### src/rtl/fcims_core.sv
// fcims_core: single-item sale/restock transaction engine.
// Prices a sale (uprice * ncel), debits stock, and accumulates the bill.
// A restock adds to stock with saturation. All outputs are registered.
// Holds no stock or bill state of its own; the caller feeds new_ct and
// tprice_final back in as ct and tprice_init.
// Build option: define FCIMS_SAT_EN to saturate the bill total on overflow
// instead of wrapping it modulo 2^TW.
// TW must be at least PW+QW so the full line price fits in the bill adder.
module fcims_core #(
  parameter int PW = 4,
  parameter int QW = 4,
  parameter int TW = 8
) (
  input  logic             clk,
  input  logic             reset,
  input  logic             ctrl,
  input  logic [PW-1:0]    uprice,
  input  logic [QW-1:0]    ncel,
  input  logic [QW-1:0]    ct,
  input  logic [TW-1:0]    tprice_init,
  output logic [PW+QW-1:0] fprice,
  output logic [QW-1:0]    new_ct,
  output logic [TW-1:0]    tprice_final,
  output logic             reject,
  output logic             ovf
);

  localparam int FW = PW + QW;

  logic [FW-1:0] line_prod;
  logic [TW:0]   bill_sum;
  logic [QW:0]   stock_sum;
  logic          short_stock;

  logic [FW-1:0] fprice_d;
  logic [QW-1:0] new_ct_d;
  logic [TW-1:0] tprice_d;
  logic          reject_d;
  logic          ovf_d;

  // Arithmetic datapath: operands widened so no carry or product bit is lost.
  always_comb begin
    line_prod   = FW'(uprice) * FW'(ncel);
    bill_sum    = {1'b0, tprice_init} + (TW+1)'(line_prod);
    stock_sum   = {1'b0, ct} + {1'b0, ncel};
    short_stock = (ncel > ct);
  end

  // Transaction decode: select the next registered results for sale or restock.
  always_comb begin
    fprice_d = '0;
    new_ct_d = ct;
    tprice_d = tprice_init;
    reject_d = 1'b0;
    ovf_d    = 1'b0;
    if (ctrl) begin
      if (short_stock) begin
        reject_d = 1'b1;
      end else begin
        fprice_d = line_prod;
        new_ct_d = ct - ncel;
        ovf_d    = bill_sum[TW];
`ifdef FCIMS_SAT_EN
        tprice_d = bill_sum[TW] ? {TW{1'b1}} : bill_sum[TW-1:0];
`else
        tprice_d = bill_sum[TW-1:0];
`endif
      end
    end else begin
      // Restock saturates at full scale regardless of the bill build option.
      ovf_d    = stock_sum[QW];
      new_ct_d = stock_sum[QW] ? {QW{1'b1}} : stock_sum[QW-1:0];
    end
  end

  // Output register: cleared asynchronously while reset is low.
  always_ff @(posedge clk or negedge reset) begin
    if (!reset) begin
      fprice       <= '0;
      new_ct       <= '0;
      tprice_final <= '0;
      reject       <= 1'b0;
      ovf          <= 1'b0;
    end else begin
      fprice       <= fprice_d;
      new_ct       <= new_ct_d;
      tprice_final <= tprice_d;
      reject       <= reject_d;
      ovf          <= ovf_d;
    end
  end

endmodule

### config.mk
export PLATFORM = ihp-sg13g2
export DESIGN_NAME = fcims_core
export DESIGN_NICKNAME = d
export VERILOG_FILES = /design/src/rtl/fcims_core.sv
export SDC_FILE = /design/constraint.sdc
export NUM_CORES = 1
export LEC_CHECK = 0
export ABC_AREA = 0
export BUFFER_PORTS_ARGS = -buffer_cell sg13g2_buf_4
export CAP_MARGIN = 10
export CORE_MARGIN = 20
export CORE_UTILIZATION = 52
export DETAILED_ROUTE_END_ITERATION = 16
export PLACE_DENSITY = 0.79
export SLEW_MARGIN = 20
export SYNTH_ARGS = -nofsm -noshare
export SYNTH_HDL_FRONTEND = slang
export SYNTH_SLANG_ARGS = --single-unit
### constraint.sdc
create_clock -name clk -period 2.25 [get_ports clk]
set_clock_uncertainty 0.15 [all_clocks]
set_input_delay 0.5625 -clock clk [delete_from_list [all_inputs] [get_ports clk]]
set_output_delay 0.5625 -clock clk [all_outputs]
set_load 0.05 [all_outputs]
==> summary.md, run 1 <==
| Metric | Value |
|---|---|
| IO buf count | between 40 and 50 |
| Die ar. | 15400 um2 |
| Req. time, crit path | about 2200 ps |
| Area of the core | 6670 um2 |
| Clock group share of total power | 0.131 |
| Fin. max-slew vios | 0 |
| GPL Wtd Cong | 0.485 |
| Max-fanout violation count | 0 |
| Routed wl Metal3 | ~3800 um |
| Fillers | 263 |
| DIE WIDTH | 124 um |
| Mapped Area | approximately 3700 um2 |
| Area share of the largest cell type after synthesis | 0.292 |
| Gate power share | 0.410 |
| H-tree depth | 2 |
| Total power | approximately 0.0013 W |
| Failing checks | negative setup slack |
| Die H | 124 um |
| Initial antenna violation count | 0 |
| Switching share of power | 0.295 |
| CP arrival | approximately 2300 ps |
| Switching power | between 0.0003 and 0.0004 W |
| DR pass1 iterations | 5 |
| Max-slew headroom | 0.903 |
| Final Hold Vio Count | 0 |
| Synth unique cells | 31 |
| Clock Tree Root | buf_4 |
| Worst slack, placed | -336 ps |
| Final net count | 485 |
| I/O pin cnt | 45 |
| Top-count cell post-synth | nand2_1 |
| Vias after detailed routing | around 2.8k |
| Syn_area_per_cell | 12.7 um2 |
| Final WS setup | -175 ps |
| Seq pwr share | 0.459 |
| Area growth, synth to finish | 53.5% |
| Pwr/cell area | 225 nW/um2 |
| Startpoint Class | input port |
| Largest net degree at the start of global routing | 9 |
| Vias in the first global route | 2637 |
| Num CTS Buffers | 5 |
| Crit path time final | 2420 ps |
| GRT overflow | 0 |
| Max-Cap Viols | 0 |
| Hold Crit Class | in -> reg |
| Worst slew pin tran | between 200 and 250 ps |
| Most area-consuming cells after synthesis | dfrbpq_1 (29%), o21ai_1 (7.1%), nand2_1 (6.5%) |
| FF+latch count, synth | 22 |
| Reg area | ~1100 um2 |
| Finish-stage setup viols | 4 |
| Metal4 Routed Length | ~940 um |
| Post-synthesis xor/xnor area fraction | 0.102 |
| Reg clk slew, reported paths | 40 ps |
| CP endpoint kind | register |
| Post-Syn Nets | between 300 and 400 |
| Total track usage | 0.0886 |
| Final wirelength | 10000 um |
| Metal2 Wirelength | between 5000 and 6000 um |
| Dpl hpwl | around 7100 um |
| Main combinational cell family by area after synthesis | simple AND/OR/NAND/NOR gates |
| Share of layout cells above drive strength 1 | 0.206 |
| Crit path max fanout | 7 |
| Post-synthesis compound-gate area fraction | 0.231 |
| Initial Util | 0.554 |
| Ys Warns | 1 |
| RSZ-0062 raised after global routing | yes |
| Area leader, netlist | dfrbpq_1 |
| Rows | 21 |
| Synth top cells by count | nand2_1 (33), nor2_1 (29), o21ai_1 (29) |
| Cts hold-fix bufs | 0 |
| Tapcells | 0 |
| CTS sink count | 22 |
| DRC Markers | 0 |
| Mux share of post-synthesis cell area | 0 |
| VDD IR max | about 3.2 mV |
| Most used flip-flop cell after synthesis | dfrbpq_1 |
| Simple-gate portion of the synthesized area | 0.302 |
| Multi-input gate area | approximately 2400 um2 |
| Pint | ~0.0009 W |
| Period utilisation layout | 1.08 |
| LEAKAGE | between 100 and 150 nW |
| Sequential share of the synthesized area | 0.292 |
| First-pass GRT wire length | around 16000 um |
| Status | complete, but fails checks |
| Drt first-iter violations | around 180 |
| Drt wl/cell | approximately 22 um |
| Diodes inserted | 0 |
| Number of routed nets with antenna violations | 0 |
| Clk buf depth | 2 |
| Max Clk Rate | 0.412 GHz |
| CTS tree | built |
| Hold Path Stages | 2 |
| Post-Syn Instances | 290 |
| DR vias/cell | between 5 and 6 |
| Worst Setup Path Type | in -> reg |
==> per-layer routing <==
metal / share of wire / global-route usage / vias to the layer above
Metal1: - / - / 1382
Metal2: 0.53 / 0.244 / 1233
Metal3: 0.38 / 0.117 / 141
Metal4: 0.094 / 0.0109 / 0
Metal5: 0 / 0 / -
==> cell usage in the layout, fill, tap and decap left out, types with 16 or more instances in the layout <==
cell,instances
a21oi_1,19
buf_1,114
xnor2_1,16
inv_1,19
dfrbpq_1,22
nor2_1,27
o21ai_1,29
buf_4,46
nand2_1,29
==> logic make-up after synthesis <==
logic type      Yosys count
simple gates            126
buf+inv                  34
flops                    22
xor+xnor                 26
compound gates           82
==> cell type report <==
cell class                 count  share of cell area
multi-input combinational    234               0.432
timing repair buffer         181               0.346
sequential                    22               0.190
inverter                      18              0.0176
clock buffer                   5              0.0128
clock inverter                 2             0.00192
==> worst paths after layout <==
kind,start,end,slack (ps)
worst max-delay path,ncel[1],tprice_final[6],-170
worst min-delay path,tprice_init[2],tprice_final[2],380
max in group asynchronous,reset,fprice[2],1230
min in group asynchronous,reset,fprice[6],440
==> state kept, by name, summed over array words and instances, names as in the netlist <==
name and flops:
reject 1, fprice 8, tprice_final 8, new_ct 4
ovf 1
==> stage by stage <==
stage	utilization	instances	setup TNS, ps	area, um2	hold WS (ps)
after detailed placement	0.762	428	-1190	5080	574
after global placement	0.762	428	-769	5080	569
after floorplan	-	290	-261	3720	491
after global routing	0.851	462	-1090	5670	372
after CTS	0.830	461	-177	5530	378
final	0.851	462	-623	5670	381
==> worst max-delay path: stages <==
cell and delay (ps):
buf_16 60, buf_16 70, nand3b_1 140, a21o_1 170, and2_2 120, a21o_1 120
a221oi_1 230, buf_1 140, nand2_1 60, a221oi_1 200, buf_2 140, a21oi_1 40
xor2_1 110, nor2_2 70, xnor2_1 90
==> repair_timing <==
action / in CTS / in global routing
gates resized for setup: 18 / 17
setup endpoints to repair: 4 / 11
gates cloned: 0 / 0
setup buffers: 26 / 6
pin swaps: 22 / 32
==> power groups by stage <==
| stage | clock [W] | combinational [W] | sequential (W) |
|---|---|---|---|
| global route | 0.000186 | 0.000563 | 0.000586 |
| CTS | 0.000169 | 0.000498 | 0.000585 |
| global placement | 0 | 0.000441 | 0.000588 |
| finish | 0.000167 | 0.000522 | 0.000584 |
| floorplan | 0 | 0.000195 | 0.000661 |
| detailed placement | 0 | 0.000453 | 0.000590 |
No activity file was read; power rests on OpenSTA's default activity.
==> run 2: changes to the inputs <==
--- a/config.mk
+++ b/config.mk
@@ -6,11 +6,13 @@
 export NUM_CORES = 1
 export LEC_CHECK = 0
 export ABC_AREA = 0
+export ABC_CLOCK_PERIOD_IN_PS = 2250
 export BUFFER_PORTS_ARGS = -buffer_cell sg13g2_buf_4
 export CAP_MARGIN = 10
 export CORE_MARGIN = 20
 export CORE_UTILIZATION = 52
 export DETAILED_ROUTE_END_ITERATION = 16
+export GPL_TIMING_DRIVEN = 0
 export PLACE_DENSITY = 0.79
 export SLEW_MARGIN = 20
 export SYNTH_ARGS = -nofsm -noshare
==> run 2 against run 1 <==
The flow still finishes with violations (negative setup slack). Non-clock buffer count shrank 56. Core utilization shrank 5.3 points. Via count shrank 9.9%. Worst setup slack lost 22 ps. Critical path type unchanged. Largest power group unchanged.
==> summary.md, run 2 (synthesized netlist as in run 1, its figures left out) <==
| Metric | Value |
|---|---|
| DR pass1 iterations | 4 (-1) |
| RSZ-0062 raised after global routing | yes |
| Metal3 usage | 0.120 (+0.00274) |
| DP Cell Count | 346 (-19%) |
| Max Clk Rate | 0.409 GHz (-0.90%) |
| Area of the core | 6670 um2 (unchanged) |
| Clk buf depth | 2 (unchanged) |
| Crit path max fanout | 7 (unchanged) |
| CTS tree | built |
| Reg clk slew, reported paths | 40 ps (about the same) |
| Final wirelength | 9120 um (-8.9%) |
| Die H | 124 um (unchanged) |
| Max-Cap Viols | 0 (unchanged) |
| Diodes inserted | 0 (unchanged) |
| Initial antenna violation count | 0 (unchanged) |
| VDD IR max | 1.31 mV (-59%) |
| Fin cells | 406 (-12%) |
| Rows | 21 (unchanged) |
| GPL Wtd Cong | 0.488 (+0.54%) |
| IO buf count | 40 (-9.1%) |
| Max-fanout violation count | 0 (unchanged) |
| Reg area | 1080 um2 (unchanged) |
| Most Used Layer, Global Route | Metal2 |
| Initial Util | 0.554 (unchanged) |
| Req. time, crit path | 2170 ps (about the same) |
| Hold Crit Class | in -> reg |
| Share of layout cells above drive strength 1 | 0.232 (+0.0259) |
| I/O pin cnt | 45 (unchanged) |
| Metal2 usage | 0.215 (-0.0284) |
| Period utilisation layout | 1.09 (+0.00978) |
| H-tree depth | 2 (unchanged) |
| Fin. max-slew vios | 0 (unchanged) |
| Drt wl/cell | 22.5 um (+3.7%) |
| Final net count | 429 (-12%) |
| Final WS setup | -197 ps (-22.0 ps) |
| Num CTS Buffers | 5 (unchanged) |
| Crit path time final | 2450 ps (+22.0 ps) |
| Final Hold Vio Count | 0 (unchanged) |
| Cts hold-fix bufs | 0 (unchanged) |
| Status | complete, but fails checks |
| Number of routed nets with antenna violations | 0 (unchanged) |
| Die ar. | 15400 um2 (unchanged) |
| Drt first-iter violations | 139 (-24%) |
| DR vias/cell | 6.11 (+2.5%) |
| DRC Markers | 0 (unchanged) |
| Tapcells | 0 (unchanged) |
| GRT overflow | 0 (unchanged) |
| Worst Setup Path Type | in -> reg |
| Pwr/cell area | 233 nW/um2 (+3.7%) |
| Failing checks | negative setup slack |
| Finish-stage setup viols | 5 (+1) |
| Vias after detailed routing | 2482 (-9.9%) |
| Most frequent cells in the layout | buf_1 (54), buf_4 (46), o21ai_1 (29) |
| Metal4 Use GR | 0 (-0.0109) |
| CP endpoint kind | register |
| Worst slack, placed | -858 ps (-522 ps) |
| Worst slew pin tran | 229 ps (-15.6 ps) |
| Fillers | 285 (+8.4%) |
| Area growth, synth to finish | 44.0% |
| Max-slew headroom | 0.909 (+0.00620) |
| CP arrival | 2360 ps (+20 ps) |
| Dpl hpwl | 6590 um (-7.7%) |
| Post-layout util | 0.798 (-0.0528) |
| DIE WIDTH | 124 um (unchanged) |
| Total track usage | 0.0809 (-0.00771) |
| Commonest non-fill, non-tap cell in the layout | buf_1 |
| Largest regs | fprice (8), tprice_final (8), new_ct (4) |
| Startpoint Class | input port |
| First-pass GRT wire length | 14600 um (-8.6%) |
| Largest net degree at the start of global routing | 9 (unchanged) |
| Multi-input gate area | 2410 um2 (-1.6%) |
| LEAKAGE | 130 nW (+16%) |
| CTS sink count | 22 (unchanged) |
| Clock Tree Root | buf_4 |
| Vias in the first global route | 2399 (-9.0%) |
run 2: cell types whose count changed in the layout (fill, tap and decap cells not counted), sizes merged:
cell  before  now
buf      186  130
run 2: final timing paths:
kind	start	end	slack, ps	depth (start not counted)
worst max-delay path	ncel[1]	tprice_final[7]	-200	16
min in group asynchronous	reset	ovf	650	2
max in group asynchronous	reset	fprice[0]	1030	3
worst min-delay path	tprice_init[2]	tprice_final[2]	370	2
run 2: through the flow:
| stage | total power, W | hold slack, ps | area [um2] | TNS, ps |
|---|---|---|---|---|
| after global placement | 0.000971 | 568 | 4310 | -4220 |
| after floorplan | 0.000856 | 491 | 3720 | -261 |
| after global routing | 0.00130 | 362 | 5320 | -1290 |
| after detailed placement | 0.000986 | 568 | 4420 | -9200 |
| after CTS | 0.00122 | 370 | 5200 | -373 |
| final | 0.00124 | 374 | 5320 | -731 |
run 2: metal layers:
layer,part of all wire,routed length (um),vias to the layer above
Metal1,-,-,1263
Metal5,0,0,-
Metal3,0.42,3850,120
Metal2,0.51,4610,1099
Metal4,0.073,665,0
run 2: what timing repair did:
item | CTS | global route
hold endpoints to repair | 0 | 0
setup endpoints to repair | 21 | 17
setup buffers | 49 | 11
cloned | 0 | 0
pin swaps | 33 | 23
resized for setup | 47 | 17
run 2: critical path: stages:
cell      delay (ps)
buf_16            60
buf_16            70
buf_16            70
buf_16            70
buf_16            70
and3_1            80
a221oi_1         140
buf_2            130
nand2_2           50
a221oi_1         220
or3_1            160
nand4_1          140
a221oi_1         240
o21ai_1          130
a21oi_2           80
xnor2_1           90
run 2: layout make-up:
type	count	area share
multi-input combinational	234	0.453
timing repair buffer	109	0.254
sequential	22	0.203
buffer	16	0.0563
inverter	18	0.0188
clock buffer	5	0.0136
clock inverter	2	0.00205
run 2: power by group:
group	switching (W)	internal (W)	total, W
Sequential	0.00000800	0.000576	0.000584
Clock	0.0000789	0.0000844	0.000163
Combinational	0.000267	0.000224	0.000491
Total	0.000354	0.000884	0.00124
